## config.mk

```make
export PLATFORM = ihp-sg13g2
export DESIGN_NAME = cache_refill
export DESIGN_NICKNAME = d
export VERILOG_FILES = /design/src/rtl/cache_pkg.sv /design/src/rtl/cache_refill.sv
export SDC_FILE = /design/constraint.sdc
export NUM_CORES = 1
export LEC_CHECK = 0
export BUFFER_PORTS_ARGS = -buffer_cell sg13g2_buf_2
export CORE_UTILIZATION = 25
export DETAILED_ROUTE_END_ITERATION = 6
export GPL_TIMING_DRIVEN = 0
export PLACE_DENSITY = 0.6
export SLEW_MARGIN = 40
export SYNTH_ARGS = -nofsm -noshare
export SYNTH_HDL_FRONTEND = slang
export SYNTH_SLANG_ARGS = --single-unit
```

## constraint.sdc

```tcl
create_clock -name clk -period 2.24 [get_ports clk]
set_input_delay 0.448 -clock clk [delete_from_list [all_inputs] [get_ports clk]]
set_output_delay 0.448 -clock clk [all_outputs]
set_load 0.01 [all_outputs]
```

## src/rtl/cache_pkg.sv

```systemverilog
// rtl/cache_pkg.sv - shared cache geometry, address slicing constants and refill state type
//
// Shared by the refill controller, the tag lookup and the data array.
// Geometry: 32 direct-mapped lines, 22-bit tag, 32-byte (8-word) lines.
package cache_pkg;

    // Field widths of a CPU byte address: {tag, index, word, byte}
    localparam int TAG_W      = 22;
    localparam int IDX_W      = 5;
    localparam int WORD_W     = 3;
    localparam int LINE_WORDS = 1 << WORD_W;

    // Bit positions of the address fields
    localparam int WORD_LSB = 2;
    localparam int IDX_LSB  = WORD_LSB + WORD_W;
    localparam int TAG_LSB  = IDX_LSB + IDX_W;

    // Refill controller states
    typedef enum logic [1:0] {
        IDLE   = 2'd0,
        FETCH  = 2'd1,
        COMMIT = 2'd2,
        DONE   = 2'd3
    } refill_state_t;

endpackage

```

## src/rtl/cache_refill.sv

```systemverilog
// rtl/cache_refill.sv - miss-handling refill controller, write side of the tag store
//
// On a CPU miss, stalls the CPU, reads the 8-word line from memory one word per
// handshake (ascending order), writes each word into the data array, then writes
// the tag and sets the line's valid bit.
//
// Ports:
//   clk, rst                 clock, asynchronous active-high reset
//   cpu_req, addr, miss_in   CPU access and tag-lookup miss flag
//   stall                    CPU hold
//   mem_req, mem_addr        memory read request / word-aligned address
//   mem_ack, mem_rdata       memory read return
//   data_we/idx/word/wdata   data-array write port
//   tag_we/idx/wdata         tag-store write port
//   valid_set                set valid bit of line tag_idx (with tag_we)
module cache_refill #(
    parameter int TAG_W  = cache_pkg::TAG_W,
    parameter int IDX_W  = cache_pkg::IDX_W,
    parameter int WORD_W = cache_pkg::WORD_W
) (
    input  logic              clk,
    input  logic              rst,
    input  logic              cpu_req,
    input  logic [31:0]       addr,
    input  logic              miss_in,
    output logic              stall,
    output logic              mem_req,
    output logic [31:0]       mem_addr,
    input  logic              mem_ack,
    input  logic [31:0]       mem_rdata,
    output logic              data_we,
    output logic [IDX_W-1:0]  data_idx,
    output logic [WORD_W-1:0] data_word,
    output logic [31:0]       data_wdata,
    output logic              tag_we,
    output logic [IDX_W-1:0]  tag_idx,
    output logic [TAG_W-1:0]  tag_wdata,
    output logic              valid_set
);

    import cache_pkg::*;

    localparam int IDX_BASE = WORD_LSB + WORD_W;
    localparam int TAG_BASE = IDX_BASE + IDX_W;

    refill_state_t     state;
    logic [TAG_W-1:0]  r_tag;
    logic [IDX_W-1:0]  r_idx;
    logic [WORD_W-1:0] wc;
    logic [WORD_W-1:0] wc_next;
    logic              miss_start;
    logic              beat;
    logic              last_word;

    // Word and byte offsets never select anything here: the refill always
    // covers the whole line starting at word 0.
    logic unused_addr_bits;
    assign unused_addr_bits = ^addr[IDX_BASE-1:0];

    assign miss_start = (state == IDLE) && cpu_req && miss_in;
    assign beat       = (state == FETCH) && mem_ack;
    assign wc_next    = wc + 1'b1;
    assign last_word  = &wc;

    // Stall rises combinationally on the miss so the CPU holds its access in
    // the very cycle the lookup flags it; DONE releases it so the lookup can
    // re-evaluate against the freshly written tag.
    assign stall = miss_start || (state == FETCH) || (state == COMMIT);

    // Data-array writes follow mem_ack in the same cycle; the port is
    // driven to zero when not writing.
    assign data_we    = beat;
    assign data_idx   = beat ? r_idx : '0;
    assign data_word  = beat ? wc : '0;
    assign data_wdata = beat ? mem_rdata : '0;

    always_ff @(posedge clk or posedge rst) begin
        if (rst) begin
            state     <= IDLE;
            r_tag     <= '0;
            r_idx     <= '0;
            wc        <= '0;
            mem_req   <= 1'b0;
            mem_addr  <= '0;
            tag_we    <= 1'b0;
            valid_set <= 1'b0;
            tag_idx   <= '0;
            tag_wdata <= '0;
        end else begin
            case (state)
                IDLE: begin
                    if (cpu_req && miss_in) begin
                        r_tag    <= addr[TAG_BASE +: TAG_W];
                        r_idx    <= addr[IDX_BASE +: IDX_W];
                        wc       <= '0;
                        mem_req  <= 1'b1;
                        mem_addr <= {addr[TAG_BASE +: TAG_W], addr[IDX_BASE +: IDX_W],
                                     {WORD_W{1'b0}}, 2'b00};
                        state    <= FETCH;
                    end
                end

                FETCH: begin
                    // Address and counter only move after an acknowledged beat.
                    if (mem_ack) begin
                        wc <= wc_next;
                        if (last_word) begin
                            mem_req   <= 1'b0;
                            mem_addr  <= '0;
                            tag_we    <= 1'b1;
                            valid_set <= 1'b1;
                            tag_idx   <= r_idx;
                            tag_wdata <= r_tag;
                            state     <= COMMIT;
                        end else begin
                            mem_addr <= {r_tag, r_idx, wc_next, 2'b00};
                        end
                    end
                end

                COMMIT: begin
                    tag_we    <= 1'b0;
                    valid_set <= 1'b0;
                    tag_idx   <= '0;
                    tag_wdata <= '0;
                    state     <= DONE;
                end

                DONE: begin
                    state <= IDLE;
                end

                default: begin
                    state <= IDLE;
                end
            endcase
        end
    end

endmodule

```

## ihp-sg13g2_excerpts/config.mk

```make
# Some lines of ihp-sg13g2/config.mk
# A value set with ?= is a default, which the design's own settings replace.
export DONT_USE_CELLS += \
sg13g2_lgcp_1 \
sg13g2_sighold \
sg13g2_slgcp_1 \
sg13g2_dfrbp_2
export IO_PLACER_V ?= Metal2
export IO_PLACER_H ?= Metal3
export MIN_ROUTING_LAYER    ?= Metal2
export MAX_ROUTING_LAYER    ?= Metal5
```

## ihp-sg13g2_excerpts/tech.lef

```lef
# Some lines of ihp-sg13g2/lef/sg13g2_tech.lef
LAYER Metal1
  TYPE ROUTING ;
  DIRECTION HORIZONTAL ;
  PITCH 0.42 ;
  WIDTH 0.16 ;
END Metal1
LAYER Metal2
  TYPE ROUTING ;
  DIRECTION VERTICAL ;
  PITCH 0.48 ;
  WIDTH 0.20 ;
END Metal2
LAYER Metal3
  TYPE ROUTING ;
  DIRECTION HORIZONTAL ;
  PITCH 0.42 ;
  WIDTH 0.20 ;
END Metal3
LAYER Metal4
  TYPE ROUTING ;
  DIRECTION VERTICAL ;
  PITCH 0.48 ;
  WIDTH 0.20 ;
END Metal4
LAYER Metal5
  TYPE ROUTING ;
  DIRECTION HORIZONTAL ;
  PITCH 0.42 ;
  WIDTH 0.20 ;
END Metal5
# Some lines of ihp-sg13g2/lef/sg13g2_stdcell.lef
SITE CoreSite
  CLASS CORE ;
  SIZE 0.48 BY 3.78 ;
END CoreSite
```

## ihp-sg13g2_excerpts/setRC.tcl

```tcl
# Some lines of ihp-sg13g2/setRC.tcl
# Resistance in kohm and capacitance in pF, per um of wire. Final timing uses extracted values instead.
set_layer_rc -layer Metal2 -resistance 2.53519E-03 -capacitance 1.69121E-04
set_layer_rc -layer Metal3 -resistance 1.54329E-03 -capacitance 1.82832E-04
set_layer_rc -layer Metal4 -resistance 6.31424E-04 -capacitance 1.66454E-04
set_layer_rc -layer Metal5 -resistance 6.84051E-04 -capacitance 8.57431E-05
set_wire_rc -signal -resistance 2.07259E-03 -capacitance 1.73072E-04
set_wire_rc -clock -resistance 2.48603E-03 -capacitance 1.44812E-04
```

## ihp-sg13g2_excerpts/cells.lib

```liberty
/* Excerpt of the cell library that the flow read, with its values unchanged. It holds, for a
   selection of cell families, the type with the most total area after synthesis of run 1. Some
   cells of the worst setup path after layout of run 1 are included. Some of that path's arcs have
   their delay table, in full. Further tables are examples, with their first few index points only.
   Everything else is left out. */
/* ihp-sg13g2/lib/sg13g2_stdcell_typ_1p20V_25C.lib */
library (sg13g2_stdcell_typ_1p20V_25C) {
  delay_model : table_lookup;
  capacitive_load_unit (1,pf);
  leakage_power_unit : "1pW";
  time_unit : "1ns";
  voltage_unit : "1V";
  input_threshold_pct_fall : 50;
  input_threshold_pct_rise : 50;
  nom_temperature : 25;
  nom_voltage : 1.2;
  output_threshold_pct_fall : 50;
  output_threshold_pct_rise : 50;
  slew_lower_threshold_pct_fall : 20;
  slew_lower_threshold_pct_rise : 20;
  slew_upper_threshold_pct_fall : 80;
  slew_upper_threshold_pct_rise : 80;
  operating_conditions (sg13g2_stdcell_typ_1p20V_25C) {
    process : 1;
    temperature : 25;
    voltage : 1.2;
  }
  power_lut_template (POWER_7x7ds1) {
    variable_1 : input_transition_time;
    variable_2 : total_output_net_capacitance;
  }
  lu_table_template (TIMING_DELAY_7x7ds1) {
    variable_1 : input_net_transition;
    variable_2 : total_output_net_capacitance;
  }
  power_lut_template (passive_POWER_7x1ds1) {
    variable_1 : input_transition_time;
  }
  cell (sg13g2_and2_1) {
    area : 9.072;
    pin (X) {
      direction : "output";
      function : "(A*B)";
      timing () {
        related_pin : "B";
        timing_sense : positive_unate;
        timing_type : combinational;
        cell_rise (TIMING_DELAY_7x7ds1) {
          index_1 ("0.0186, 0.0966, 0.174, 0.3294, 0.6408, 1.263, 2.5074");
          index_2 ("0.001, 0.0234, 0.039, 0.0648, 0.108, 0.18, 0.3");
          values ( \
            "0.0708644, 0.139707, 0.183297, 0.254913, 0.374553, 0.573992, 0.906072", \
            "0.101782, 0.171414, 0.21506, 0.286705, 0.406499, 0.60576, 0.938076", \
            "0.12286, 0.19369, 0.237393, 0.309169, 0.428788, 0.628273, 0.960245", \
            "0.153264, 0.226618, 0.270243, 0.341977, 0.461873, 0.661303, 0.993491", \
            "0.194895, 0.275986, 0.319144, 0.390797, 0.510158, 0.709518, 1.04161", \
            "0.249501, 0.343695, 0.388548, 0.460117, 0.57928, 0.778562, 1.11102", \
            "0.321032, 0.436225, 0.485923, 0.559083, 0.679413, 0.879465, 1.2122" \
          );
        }
      }
    }
    pin (A) {
      direction : "input";
      capacitance : 0.00254256;
    }
    pin (B) {
      direction : "input";
      capacitance : 0.00253612;
    }
  }
  cell (sg13g2_buf_1) {
    area : 7.2576;
    pin (X) {
      direction : "output";
      function : "A";
      timing () {
        related_pin : "A";
        timing_sense : positive_unate;
        timing_type : combinational;
        cell_rise (TIMING_DELAY_7x7ds1) {
          index_1 ("0.0186, 0.0966, 0.174, 0.3294, 0.6408, 1.263, 2.5074");
          index_2 ("0.001, 0.0234, 0.039, 0.0648, 0.108, 0.18, 0.3");
          values ( \
            "0.0497009, 0.115315, 0.158891, 0.230819, 0.350969, 0.551218, 0.884669", \
            "0.0829743, 0.149228, 0.192875, 0.26469, 0.385024, 0.585176, 0.91895", \
            "0.103788, 0.170779, 0.214343, 0.286279, 0.406452, 0.606907, 0.940268", \
            "0.132908, 0.202704, 0.246186, 0.317797, 0.437829, 0.63809, 0.971759", \
            "0.172056, 0.249008, 0.292117, 0.363637, 0.483223, 0.683356, 1.01661", \
            "0.224761, 0.315172, 0.358203, 0.429152, 0.5489, 0.747993, 1.08054", \
            "0.295565, 0.406667, 0.45348, 0.525325, 0.64542, 0.845755, 1.1786" \
          );
        }
      }
    }
    pin (A) {
      direction : "input";
      capacitance : 0.00226339;
    }
  }
  cell (sg13g2_buf_8) {
    area : 23.5872;
    cell_leakage_power : 692.69;
    pin (X) {
      direction : "output";
      function : "A";
      internal_power () {
        related_pin : "A";
        rise_power (POWER_7x7ds1) {
          index_1 ("0.0186, 0.0966, 0.174");
          index_2 ("0.001, 0.1872, 0.312");
          values ( \
            "0.036906, 0.0411269, 0.0413404", \
            "0.036179, 0.0390997, 0.0401096", \
            "0.0366333, 0.0384884, 0.038719" \
          );
        }
      }
    }
    pin (A) {
      direction : "input";
      capacitance : 0.00856578;
    }
  }
  cell (sg13g2_dfrbpq_1) {
    area : 48.9888;
    cell_leakage_power : 510.516;
    pin (Q) {
      direction : "output";
      function : "IQ";
      timing () {
        related_pin : "CLK";
        timing_sense : non_unate;
        timing_type : rising_edge;
        cell_fall (TIMING_DELAY_7x7ds1) {
          index_1 ("0.0186, 0.0966, 0.174, 0.3294, 0.6408, 1.263, 2.5074");
          index_2 ("0.001, 0.0234, 0.039, 0.0648, 0.108, 0.18, 0.3");
          values ( \
            "0.154285, 0.209118, 0.243731, 0.300859, 0.396453, 0.555453, 0.820278", \
            "0.191894, 0.246853, 0.281603, 0.338701, 0.434144, 0.593605, 0.857955", \
            "0.217177, 0.272107, 0.306819, 0.363899, 0.459339, 0.618299, 0.883161", \
            "0.253708, 0.308658, 0.343414, 0.400468, 0.495945, 0.654813, 0.919667", \
            "0.304544, 0.359502, 0.394272, 0.451322, 0.546755, 0.705678, 0.97054", \
            "0.373717, 0.428682, 0.463415, 0.520528, 0.615938, 0.774976, 1.03977", \
            "0.460282, 0.51517, 0.549932, 0.607023, 0.702482, 0.861511, 1.12629" \
          );
        }
      }
    }
    pin (CLK) {
      direction : "input";
      capacitance : 0.00276968;
      internal_power () {
        rise_power (passive_POWER_7x1ds1) {
          index_1 ("0.0186, 0.0966, 0.174");
          values ( \
            "0.0110468, 0.0106605, 0.0106869" \
          );
        }
      }
    }
    pin (D) {
      direction : "input";
      capacitance : 0.00141962;
    }
    pin (RESET_B) {
      direction : "input";
      capacitance : 0.00508666;
    }
    ff (IQ,IQN) {
      clear : "RESET_B'";
      clocked_on : "CLK";
      next_state : "D";
    }
  }
  cell (sg13g2_mux2_1) {
    area : 18.144;
    cell_leakage_power : 246.339;
    pin (X) {
      direction : "output";
      function : "(!S*A0)+(S*A1)";
    }
    pin (A0) {
      direction : "input";
      capacitance : 0.00278055;
    }
    pin (A1) {
      direction : "input";
      capacitance : 0.00288461;
    }
    pin (S) {
      direction : "input";
      capacitance : 0.00505031;
    }
  }
}
```

== Word level (Yosys, flattened, before mapping) ==
Index checks and enable logic that the tools add are counted.
W data, S select, Z words.

* Memory bits (read-only): 0
* Memories kept: 0
* RAM bits: 0
* Output and inout bits: 104
* Register bits: 93
* Logic and storage cells: 58
* Latch bits: 0
* Input port bits: 69

* Bitwise operators: 0
* $lt $le $gt $ge: 0
* $mul: 0
* Reductions and logical operators: 15
* Shifts and indexed selects: 0
* Add/sub/neg operators: 1
* Equality and inequality tests: 6
* Divide/modulo/power cells: 0
* Muxes and demuxes: 27

{| class="wikitable"
|+ Operators by type and width
! operator !! number
|-
| $mux W32 || 4
|-
| $pmux W32 S2 || 1
|-
| $mux W22 || 2
|-
| $pmux W22 S2 || 1
|-
| $mux W5 || 3
|-
| $reduce_and A3 Y1 || 4
|-
| $pmux W5 S2 || 1
|-
| $mux W3 || 3
|-
| $pmux W2 S4 || 1
|-
| $mux W2 || 3
|-
| $pmux W3 S2 || 1
|-
| $mux W1 || 5
|-
| $eq A2 B2 Y1 const B || 2
|-
| $logic_and A1 B1 Y1 || 4
|-
| $ne A2 B2 Y1 const B || 2
|-
| $pmux W1 S2 || 2
|-
| $reduce_and A4 Y1 || 1
|-
| $reduce_bool A2 Y1 || 2
|-
| $add A3 B1 Y3 const B || 1
|-
| $eq A2 B1 Y1 const B || 1
|-
| $logic_not A2 Y1 || 1
|-
| $logic_or A1 B1 Y1 || 2
|-
| $ne A2 B1 Y1 const B || 1
|-
| $reduce_and A2 Y1 || 1
|}

== Longest topological paths before layout ==
Gate-level depths: netlist of run 1.

* Depth after elaboration: 5
* Gate-level depth with buffers: 8
* Depth with buffers taken out: 4

== Worst setup path before layout of run 1 ==
No wires, ideal clock.

* Kind: input -> output
* Start: input mem_ack
* End: output data_wdata[22]
* Data arrival time: 0.869 ns
* Path buffers: 1
* Data required time: 1.792 ns
* Cell stages on the path: 4
* Setup slack: 0.923 ns
* Path through: inv_1 > nor2_2 > buf_8 > and2_1

* Cells in the longest elaborated chain, start to end: 2

{| class="wikitable"
|+ Ends and longest elaborated chain
! item !! RTL line !! RTL
|-
| from (decl) || cache_refill.sv:29 || <nowiki>input logic mem_ack,</nowiki>
|-
| $logic_and A1 B1 Y1 || cache_refill.sv:61 || <nowiki>assign beat = (state == FETCH) && mem_ack;</nowiki>
|-
| via data_we || cache_refill.sv:31 || <nowiki>output logic data_we,</nowiki>
|-
| $mux W32 || cache_refill.sv:75 || <nowiki>assign data_wdata = beat ? mem_rdata : '0;</nowiki>
|-
| to (decl) || cache_refill.sv:34 || <nowiki>output logic [31:0] data_wdata,</nowiki>
|}

The timed path passes the listed nets, and every way through them passes these cells.

== Worst setup path after layout of run 1 ==
* Start: register state[1]
* End: output data_idx[4]

* Cells in the longest elaborated chain, start to end: 3

{| class="wikitable"
|+ Ends and longest elaborated chain
! item !! RTL line !! RTL
|-
| from (decl) || cache_refill.sv:46 || <nowiki>refill_state_t state;</nowiki>
|-
| from (signal assigned) || cache_refill.sv:79 || <nowiki>state <= IDLE;</nowiki>
|-
| from (signal assigned) || cache_refill.sv:99 || <nowiki>state <= FETCH;</nowiki>
|-
| from (signal assigned) || cache_refill.sv:114 || <nowiki>state <= COMMIT;</nowiki>
|-
| $eq A2 B1 Y1 || cache_refill.sv:61 ||
|-
| $logic_and A1 B1 Y1 || cache_refill.sv:61 ||
|-
| $mux W5 || cache_refill.sv:73 || <nowiki>assign data_idx = beat ? r_idx : '0;</nowiki>
|-
| to (decl) || cache_refill.sv:32 || <nowiki>output logic [IDX_W-1:0] data_idx,</nowiki>
|}

No other way between the ends.

== Use of the excerpt's cells after synthesis of run 1 ==
{| class="wikitable"
|+ Cells by type
! cell !! number !! area (um^2)
|-
| dfrbpq_1 || 88 || 4,311.0
|-
| buf_8 || 23 || 542.5
|-
| mux2_1 || 28 || 508.0
|-
| and2_1 || 41 || 372.0
|-
| buf_1 || 7 || 50.8
|-
| types not in the excerpt (18) || 199 || 1,715.4
|-
| total || 386 || 7,499.7
|}

== Slew, load and delay along the final worst setup path of run 1 ==
Loads are pin plus wire capacitance. Wire resistance can move a delay away from a plain table lookup.

* Kind: register -> output
* Launch clock arrival: 0.2978 ns

{| class="wikitable"
|+ Arc by arc
! cell !! pins !! transitions !! wire delay to the input (ns) !! input transition (ns) !! load (pF) !! arc delay (ns)
|-
| dfrbpq_1 || CLK -> Q || rise -> fall || 0.0000 || 0.0309 || 0.0092 || 0.1803
|-
| buf_8 || A -> X || fall -> fall || 0.0001 || 0.0370 || 0.0087 || 0.0745
|-
| buf_1 || A -> X || fall -> fall || 0.0001 || 0.0196 || 0.0400 || 0.1450
|-
| nand2b_1 || A_N -> Y || fall -> fall || 0.0002 || 0.1284 || 0.0044 || 0.1178
|-
| buf_4 || A -> X || fall -> fall || 0.0000 || 0.0526 || 0.0418 || 0.1071
|-
| nor2_2 || B -> Y || fall -> rise || 0.0003 || 0.0459 || 0.0480 || 0.1829
|-
| buf_8 || A -> X || rise -> rise || 0.0003 || 0.2097 || 0.0156 || 0.1324
|-
| buf_1 || A -> X || rise -> rise || 0.0001 || 0.0305 || 0.0326 || 0.1457
|-
| and2_1 || B -> X || rise -> rise || 0.0002 || 0.1382 || 0.0034 || 0.1205
|-
| buf_2 || A -> X || rise -> rise || 0.0000 || 0.0300 || 0.0210 || 0.0920
|}

* Data arrival time: 1.5981 ns
* Data required time: 1.7920 ns
* Setup slack: 0.1939 ns

==> results of run 1 <==
-- cell type report --
| type | instances | share of cell area |
|---|---|---|
| plain buffers | 34 | 0.0628 |
| clock buffers | 17 | 0.0741 |
| clock inverters | 8 | 0.00430 |
| inverters | 3 | 0.00161 |
| multi-input cells | 260 | 0.250 |
| flip-flops and latches | 88 | 0.426 |
| tie cells | 2 | 0.00143 |
| repair buffers | 209 | 0.180 |
-- state kept, by name, indices dropped and copies added, names as in the netlist --
signal,cells
valid_set,1
tag_idx,5
tag_wdata,22
mem_addr,28
mem_req,1
wc,2
r_tag,22
state,2
r_idx,5
-- routing by layer --
layer	vias up	wire [um]	part of all wire	global-route usage
Metal1	1849	-	-	-
Metal2	1707	11800	0.55	0.163
Metal4	0	301	0.014	0
Metal3	44	9340	0.44	0.105
Metal5	-	0	0	0
-- cells by family (layout without fill, tap and decap cells) --
| family | Yosys count | count (layout) |
|---|---|---|
| simple gates | 141 | 141 |
| other cells | 1 | 2 |
| flops | 88 | 88 |
| compound gates | 91 | 91 |
| mux | 28 | 28 |
| buf+inv | 37 | 271 |
-- path summary, 6_finish.rpt --
path,slack [ns],cells after the start,start,to
min in group asynchronous,0.75,4,rst,valid_set
hold reg to reg,0.29,2,tag_wdata[5],tag_wdata[5]
setup / recovery,0.19,9,state[1],data_idx[4]
setup reg to reg,0.43,9,state[0],r_tag[6]
hold / removal,0.29,2,tag_wdata[5],tag_wdata[5]
max in group asynchronous,0.79,6,rst,mem_addr[29]
-- worst max-delay path, cell delays in order, from the launching register on --
cell and delay (ns):
dfrbpq_1 0.18, buf_8 0.07, buf_1 0.15, nand2b_1 0.12, buf_4 0.11, nor2_2 0.18, buf_8 0.13, buf_1 0.15
and2_1 0.12, buf_2 0.09
-- stage by stage --
step                      utilization  hold slack (ns)  setup WS (ns)  area, um2  std cells
after global placement          0.306            0.283         -0.573       9000        552
final                           0.344            0.293          0.194      10100        621
after CTS                       0.343            0.297          0.143      10100        618
after detailed placement        0.316            0.287          0.256       9300        593
after floorplan                     -            0.272         0.0627       7510        387
after global routing            0.344            0.308         0.0164      10100        621
-- report_power, final --
part / internal [uW] / switching [uW]
Clock: 1080 / 516
Combinational: 941 / 919
Sequential: 3170 / 312
Total: 5190 / 1750
-- cell usage after synthesis --
cell type	count
a21o_1	1
a21oi_1	29
a21oi_2	1
a22oi_1	27
and2_1	41
buf_1	7
buf_2	3
buf_4	1
buf_8	23
dfrbpq_1	88
inv_1	3
mux2_1	28
nand2_1	57
nand2b_1	4
nand3_1	2
nand3b_1	1
nand4_1	1
nor2_1	28
nor2_2	3
nor2b_2	1
nor3_1	3
o21ai_1	33
tielo	1
==> key figures, run 1 <==
Status
  • Outcome: finished, violations left
  • Failing checks: max-fanout violations

Pwr
  • Total power: 6940 uW
  • PwrDens: 686 mW/mm2
  • LEAKAGE: 1.28 uW
  • VDD IR max: 0.00525 V

Global route
  • Largest net degree at the start of global routing: 17
  • Vias in the first global route: 3827
  • First-pass GRT wire length: 30.7 mm
  • Grt ovf: 0
  • GR Util All Layers: 0.0657
  • Antenna violations before repair: 0

CTS
  • CTS H-tree lvls: 4
  • CTS tree: built
  • Post-CTS Setup Repair Bufs: 0
  • Clk sinks: 88
  • Hold Buf Count CTS: 0
  • Clock Tree Root: buf_8
  • Inserted Clock Buffers: 17
  • Clock transition at path regs: 0.03 ns
  • Cts repair resizes: 0
  • Clock latency on the worst-skew pair: 0.30 ns
  • Longest Clk Path Bufs: 2

Synthesis
  • Synth area leaders: dfrbpq_1 57%, buf_8 7.2%, mux2_1 6.8%
  • Largest family of logic cells by synthesized area: simple AND/OR/NAND/NOR gates
  • Mux cell area share after synthesis: 0.0677
  • Mapped Area: 0.00750 mm2
  • YS warnings: 1
  • XOR/XNOR Fraction of Synth Area: 0
  • Synth Register Bits: 88
  • Sequential area share after synthesis: 0.575
  • Yosys top cell by area: dfrbpq_1
  • Syn Inst Count: 386
  • Syn_area_per_cell: 19.4 um2
  • Compound-Gate Fraction of Synth Area: 0.118
  • Area share of and/or/nand/nor cells after synthesis: 0.152
  • Yosys cell types: 23
  • Synth top area share: 0.575

Finish
  • Fill count: 1907
  • Sequential cell area: 0.00431 mm2
  • Area of the multi-input gates: 0.00253 mm2
  • Fraction of layout cells with a size suffix above 1: 0.345
  • Most frequent cells in the layout: 168 x buf_2, 88 x dfrbpq_1, 57 x nand2_1, 51 x buf_1, 41 x and2_1
  • Final nets: 684
  • Ant. Diodes: 0
  • Layout area overhead: 34.9%
  • Commonest non-fill, non-tap cell in the layout: buf_2

Detailed routing
  • # DRC: 0
  • Initial drt markers: 168
  • Final wirelength: 21.5 mm
  • Drt wl/cell: 34.6 um
  • DR vias: 3600
  • Via density: 5.80
  • Remaining antenna violation count after routing: 0
  • DRT Pass-1 Iters: 4

Floorplan
  • Initial core utilization: 0.255
  • Die Ht: 208 um
  • Die Area: 0.0434 mm2
  • Core Area: 0.0294 mm2
  • Std cell rows: 45
  • I/O pin cnt: 173
  • Die Width: 208 um
  • Tap Cells: 0

Min path
  • Worst Hold Class: flop to flop

STA
  • Fin Clk Skew: 0.00233 ns
  • Post-route clock period utilization: 0.913
  • Max_slew headroom: 0.867
  • Max-fanout violation count: 1
  • Final hold vios: 0
  • RSZ-0062 raised after global routing: no
  • Tightest Pin Transition: 0.333 ns
  • Final setup TNS: 0 ns
  • Final Slew Violations: 0
  • Fmax: 489 MHz
  • Final Setup Violations: 0
  • Period minus WS final: 2.05 ns

Flow run
  • Max Cap Violations: 0

Placed design
  • IO Port Bufs: 165
  • DPL Wire Length: 17.3 mm
  • Placer congestion estimate: 0.522

Critical path
  • Worst path arrival time: 1.60 ns
  • Critical Path RT: 1.79 ns
  • Worst-path maximum fanout: 8
  • Worst Setup End Kind: output port
  • Kind of critical path: flop to output port
  • Crit start category: flop
Power figures use the tool's default switching activity.
==> run 2, diff against run 1 <==
CORE_UTILIZATION = 30   (was 25)
PLACE_DENSITY = 0.67   (was 0.6)
==> key figures, run 2 (same netlist as run 1, synthesis figures left out) <==
Placed design
  • IO Port Bufs: 165 (unchanged)
  • DPL Wire Length: 16.8 mm (-2.7%)
  • Placer congestion estimate: 0.537 (+2.9%)
  • Post-place setup slack: 0.286 ns (+0.0303 ns)

STA
  • Final setup TNS: 0 ns (unchanged)
  • Fmax: 482 MHz (-1.4%)
  • Final Slew Violations: 0 (unchanged)
  • Tightest Pin Transition: 0.334 ns (+0.00159 ns)
  • Post-route clock period utilization: 0.927 (+0.0134)
  • RSZ-0062 raised after global routing: no
  • Period minus WS final: 2.08 ns (+0.0300 ns)
  • Fin Clk Skew: 0.00976 ns (+0.00744 ns)
  • Final hold vios: 0 (unchanged)
  • Max_slew headroom: 0.867 (about the same)
  • Final Setup Violations: 0 (unchanged)
  • Max-fanout violation count: 1 (unchanged)
  • Setup WS post-layout: 0.164 ns (-0.0300 ns)

Detailed routing
  • Remaining antenna violation count after routing: 0 (unchanged)
  • Final wirelength: 20.4 mm (-5.0%)
  • DRT Pass-1 Iters: 4 (unchanged)
  • DR vias: 3514 (-2.4%)
  • Initial drt markers: 175 (+4.2%)
  • # DRC: 0 (unchanged)
  • Via density: 5.66 (-2.4%)
  • Drt wl/cell: 32.8 um (-5.0%)

Pwr
  • VDD IR max: 0.0175 V (+230%)
  • Total power: 6920 uW (-0.23%)
  • LEAKAGE: 0.979 uW (-23%)
  • PwrDens: 684 mW/mm2 (-0.23%)

Floorplan
  • Core Area: 0.0244 mm2 (-17%)
  • Die Width: 193 um (-7.2%)
  • Die Ht: 193 um (-7.2%)
  • Die Area: 0.0373 mm2 (-14%)
  • Initial core utilization: 0.307 (+0.0522)
  • I/O pin cnt: 173 (unchanged)
  • Tap Cells: 0 (unchanged)
  • Std cell rows: 41 (-8.9%)

Finish
  • Largest regs: mem_addr (28), r_tag (22), tag_wdata (22)
  • Commonest non-fill, non-tap cell in the layout: buf_2
  • Max reg flops: 28 (unchanged)
  • Ant. Diodes: 0 (unchanged)
  • Most frequent cells in the layout: 168 x buf_2, 88 x dfrbpq_1, 57 x nand2_1, 51 x buf_1, 41 x and2_1
  • Fraction of layout cells with a size suffix above 1: 0.345 (unchanged)
  • Fin util: 0.415 (+0.0704)
  • Reg with most FFs: mem_addr
  • Final nets: 684 (unchanged)
  • Fill count: 1464 (-23%)
  • Layout area overhead: 34.9% (unchanged)

Global route
  • Largest net degree at the start of global routing: 17 (unchanged)
  • Antenna violations before repair: 0 (unchanged)
  • Grt ovf: 0 (unchanged)
  • Vias in the first global route: 3755 (-1.9%)
  • GR Util All Layers: 0.0730 (+0.00731)
  • First-pass GRT wire length: 29.3 mm (-4.6%)

CTS
  • Cts repair resizes: 0 (unchanged)
  • Clock transition at path regs: 0.03 ns (about the same)
  • Post-CTS Setup Repair Bufs: 0 (unchanged)
  • CTS H-tree lvls: 4 (unchanged)
  • Longest Clk Path Bufs: 2 (unchanged)
  • Clk sinks: 88 (unchanged)
  • Clock Tree Root: buf_8
  • Clock latency on the worst-skew pair: 0.31 ns (about the same)
  • Hold Buf Count CTS: 0 (unchanged)
  • Inserted Clock Buffers: 17 (unchanged)
  • CTS tree: built

Critical path
  • Kind of critical path: flop to output port
  • Critical Path RT: 1.79 ns (about the same)
  • CP peak stage delay: 0.18 ns (about the same)
  • Worst Setup End Kind: output port
  • Critical path buffers and inverters: 6 (unchanged)
  • R2r setup slk: 0.47 ns (+0.04 ns)
  • Crit start category: flop
  • Delay-heaviest family, CP: buffers and inverters
  • Worst-path maximum fanout: 8 (unchanged)
  • Slowest-stage cell, CP: dfrbpq_1
  • Worst path arrival time: 1.63 ns (+0.03 ns)
  • Critical path cell sequence: buf_8 -> buf_1 -> nand2b_1 -> buf_4 -> nor2_2 -> buf_8 -> buf_1 -> and2_1 -> buf_2

Flow run
  • Max Cap Violations: 0 (unchanged)

Min path
  • Worst Hold Class: flop to flop

Status
  • Failing checks: max-fanout violations
  • Outcome: finished, violations left
## run 2: cell counts in the layout (fill, tap and decap cells not counted)
No cell type changed its count.
## run 2: area by class of cell
type | instances | area, um2 | share of cell area
Clock inverter | 8 | 43.5 | 0.00430
Clock buffer | 17 | 749 | 0.0741
Sequential cell | 88 | 4310 | 0.426
Timing Repair Buffer | 209 | 1820 | 0.180
Inverter | 3 | 16.3 | 0.00161
Tie cell | 2 | 14.5 | 0.00143
Multi-Input combinational cell | 260 | 2530 | 0.250
Buffer | 34 | 635 | 0.0628
## run 2: tightest hold or removal path, delay by kind of cell, from the launching register on
family / cells / cell delay (ns)
DFF: 1 / 0.17
AOI/OAI and AO/OA: 1 / 0.05
and+or+nand+nor: 1 / 0.04
## run 2: worst paths after layout
kind,start,endpoint,cells after the start
hold reg to reg,tag_wdata[7],tag_wdata[7],2
max in group asynchronous,rst,mem_addr[19],6
min in group asynchronous,rst,mem_addr[31],3
setup reg to reg,state[0],r_tag[9],9
hold / removal,tag_wdata[7],tag_wdata[7],2
setup / recovery,state[1],data_idx[4],9
## run 2: through the flow
step | std cells | instance area, um2 | hold WS [ns]
floorplan | 387 | 7510 | 0.272
global placement | 552 | 9000 | 0.280
detailed placement | 594 | 9310 | 0.286
CTS | 619 | 10100 | 0.295
global route | 621 | 10100 | 0.301
finish | 621 | 10100 | 0.292
## run 2: routing by layer
metal,vias to the layer above,wire length (um),share of wire,GRT usage
Metal3,38,9050,0.44,0.119
Metal2,1629,11100,0.55,0.178
Metal1,1847,-,-,-
Metal5,-,0,0,0
Metal4,0,209,0.010,0
## run 2: power breakdown
| part | internal [uW] | switching (uW) |
|---|---|---|
| logic | 941 | 915 |
| clock network | 1080 | 504 |
| registers | 3170 | 311 |
| total | 5190 | 1730 |
==> run 3, diff against run 2 <==
CORE_ASPECT_RATIO = 2   (was unset)
==> key figures, run 3 (same netlist as run 1, synthesis figures left out) <==
Status
  • Outcome: finished, violations left
  • Failing checks: max-fanout violations

Finish
  • Final Non-Filler Cells: 622 (+0.16%)
  • Area of the multi-input gates: 0.00253 mm2 (unchanged)
  • Max reg flops: 28 (unchanged)
  • Layout area overhead: 35.0% (about the same)
  • Ant. Diodes: 0 (unchanged)
  • Fill count: 1530 (+4.5%)
  • Fraction of layout cells with a size suffix above 1: 0.344 (-0.000554)
  • Most frequent cells in the layout: 168 x buf_2, 88 x dfrbpq_1, 57 x nand2_1, 52 x buf_1, 41 x and2_1
  • Final nets: 685 (+0.15%)
  • Sequential cell area: 0.00431 mm2 (unchanged)
  • Largest regs: mem_addr (28), r_tag (22), tag_wdata (22)
  • Reg with most FFs: mem_addr
  • Final Instance Area: 0.0101 mm2 (about the same)
  • Commonest non-fill, non-tap cell in the layout: buf_2

Global route
  • GR Util All Layers: 0.0780 (+0.00503)
  • Largest net degree at the start of global routing: 17 (unchanged)
  • Antenna violations before repair: 0 (unchanged)
  • First-pass GRT wire length: 31.0 mm (+5.8%)
  • Grt ovf: 0 (unchanged)
  • Vias in the first global route: 3809 (+1.4%)

STA
  • Fmax: 481 MHz (-0.23%)
  • Final Slew Violations: 0 (unchanged)
  • Final hold vios: 0 (unchanged)
  • Fin Clk Skew: 0.00475 ns (-0.00501 ns)
  • Period minus WS final: 2.08 ns (+0.00480 ns)
  • Setup WS post-layout: 0.159 ns (-0.00480 ns)
  • Final setup TNS: 0 ns (unchanged)
  • Final Setup Violations: 0 (unchanged)
  • RSZ-0062 raised after global routing: no
  • Max_slew headroom: 0.875 (+0.00872)
  • Hold_ws: 0.291 ns (-0.000854 ns)
  • Post-route clock period utilization: 0.929 (+0.00214)
  • Tightest Pin Transition: 0.313 ns (-0.0219 ns)
  • Max-fanout violation count: 1 (unchanged)

CTS
  • Longest Clk Path Bufs: 2 (unchanged)
  • Post-CTS Setup Repair Bufs: 0 (unchanged)
  • CTS H-tree lvls: 4 (unchanged)
  • Clock Tree Root: buf_8
  • Clock latency on the worst-skew pair: 0.30 ns (about the same)
  • CTS tree: built
  • Hold Buf Count CTS: 0 (unchanged)
  • Cts repair resizes: 0 (unchanged)
  • Inserted Clock Buffers: 17 (unchanged)
  • Clock transition at path regs: 0.03 ns (about the same)
  • Clk sinks: 88 (unchanged)

Floorplan
  • Core Area: 0.0244 mm2 (about the same)
  • Die Width: 147 um (-24%)
  • Die Ht: 259 um (+34%)
  • Std cell rows: 58 (+41%)
  • Die Area: 0.0380 mm2 (+1.8%)
  • I/O pin cnt: 173 (unchanged)
  • Tap Cells: 0 (unchanged)
  • Initial core utilization: 0.307 (about the same)

Critical path
  • Kind of critical path: flop to output port
  • Worst-path maximum fanout: 8 (unchanged)
  • Reg2reg path depth: 9 (unchanged)
  • Worst path arrival time: 1.63 ns (about the same)
  • Worst R2R End: r_tag[6]
  • Worst Setup SP: state[1]
  • Crit start category: flop
  • Critical Path RT: 1.79 ns (about the same)
  • R2r setup slk: 0.44 ns (-0.03 ns)
  • Critical Path End: data_wdata[1]
  • Worst Setup End Kind: output port
  • CP peak stage delay: 0.18 ns (about the same)
  • Critical path cell sequence: buf_8 -> buf_1 -> nand2b_1 -> buf_4 -> nor2_2 -> buf_8 -> buf_1 -> and2_1 -> buf_2
  • Slowest-stage cell, CP: dfrbpq_1
  • Reg-to-Reg Start: state[0]

Placed design
  • DP Area: 0.00932 mm2 (about the same)
  • Placer congestion estimate: 0.557 (+3.6%)
  • IO Port Bufs: 165 (unchanged)
  • Post-place setup slack: 0.303 ns (+0.0170 ns)
  • Inst Count DP: 595 (+0.17%)
  • DPL Wire Length: 17.4 mm (+3.6%)

Pwr
  • VDD IR max: 0.0109 V (-38%)
  • LEAKAGE: 0.964 uW (-1.5%)
  • Clk network pwr share: 0.228 (about the same)
  • P_int: 5190 uW (about the same)
  • Flop pwr share: 0.501 (-0.002)
  • Switch share: 0.254 (+0.00374)
  • Logic pwr share: 0.271 (+0.003)
  • Sw Pwr: 1760 uW (+2.0%)
  • PwrDens: 687 mW/mm2 (+0.41%)

Detailed routing
  • Initial drt markers: 159 (-9.1%)
  • DRT Pass-1 Iters: 4 (unchanged)
  • Via density: 5.78 (+2.2%)
  • Routed Metal4 length: 451 um (+120%)
  • DR vias: 3597 (+2.4%)
  • Remaining antenna violation count after routing: 0 (unchanged)
  • # DRC: 0 (unchanged)
  • Drt wl/cell: 34.4 um (+4.8%)
  • Metal3 wire len: 9.05 mm (about the same)
  • Final wirelength: 21.4 mm (+5.0%)
  • Metal2 WL: 11.9 mm (+7.0%)

Min path
  • Hold_sp: tag_idx[1]
  • Worst Hold Class: flop to flop

Flow run
  • Max Cap Violations: 0 (unchanged)
==> run 3: cell types whose count changed in the layout (fill, tap and decap cells not counted) <==
cell / change
buf_1: +1
==> run 3: worst min path at each step <==
stage,endpoint,slack [ns],cells past startpoint
floorplan,tag_wdata[0],0.27,2
global placement,tag_idx[0],0.28,2
detailed placement,tag_wdata[6],0.29,2
CTS,tag_wdata[20],0.29,2
global route,tag_wdata[0],0.31,2
finish,tag_idx[1],0.29,2
==> run 3: area by class of cell <==
type | count | area share
clock buffers | 17 | 0.0740
multi-input cells | 260 | 0.250
tie cells | 2 | 0.00143
clock inverters | 8 | 0.00430
plain buffers | 34 | 0.0627
flip-flops and latches | 88 | 0.426
inverters | 3 | 0.00161
repair buffers | 210 | 0.180
==> run 3: worst max-delay path, delay by kind of cell, from the launching register on <==
| family | cells | cell delay (ns) |
|---|---|---|
| buffers and inverters | 6 | 0.72 |
| AND/OR/NAND/NOR | 3 | 0.43 |
| flip-flops | 1 | 0.18 |
==> run 3: power by group through the flow <==
stage	clock [uW]	combinational [uW]	sequential, uW
global placement	0	1790	3480
finish	1590	1890	3480
global route	1680	2090	3550
floorplan	0	927	3530
CTS	1620	1920	3490
detailed placement	0	1910	3500
==> run 3: through the flow <==
| stage | total power [uW] | util |
|---|---|---|
| final | 6960 | 0.415 |
| after detailed placement | 5410 | 0.382 |
| after floorplan | 4460 | - |
| after global routing | 7320 | 0.415 |
| after CTS | 7030 | 0.414 |
| after global placement | 5280 | 0.369 |
==> run 3: routing by layer <==
| layer | vias to the layer above | track usage | share of wire |
|---|---|---|---|
| Metal5 | - | 0 | 0 |
| Metal2 | 1683 | 0.211 | 0.56 |
| Metal3 | 62 | 0.111 | 0.42 |
| Metal4 | 0 | 0.00280 | 0.021 |
| Metal1 | 1852 | - | - |
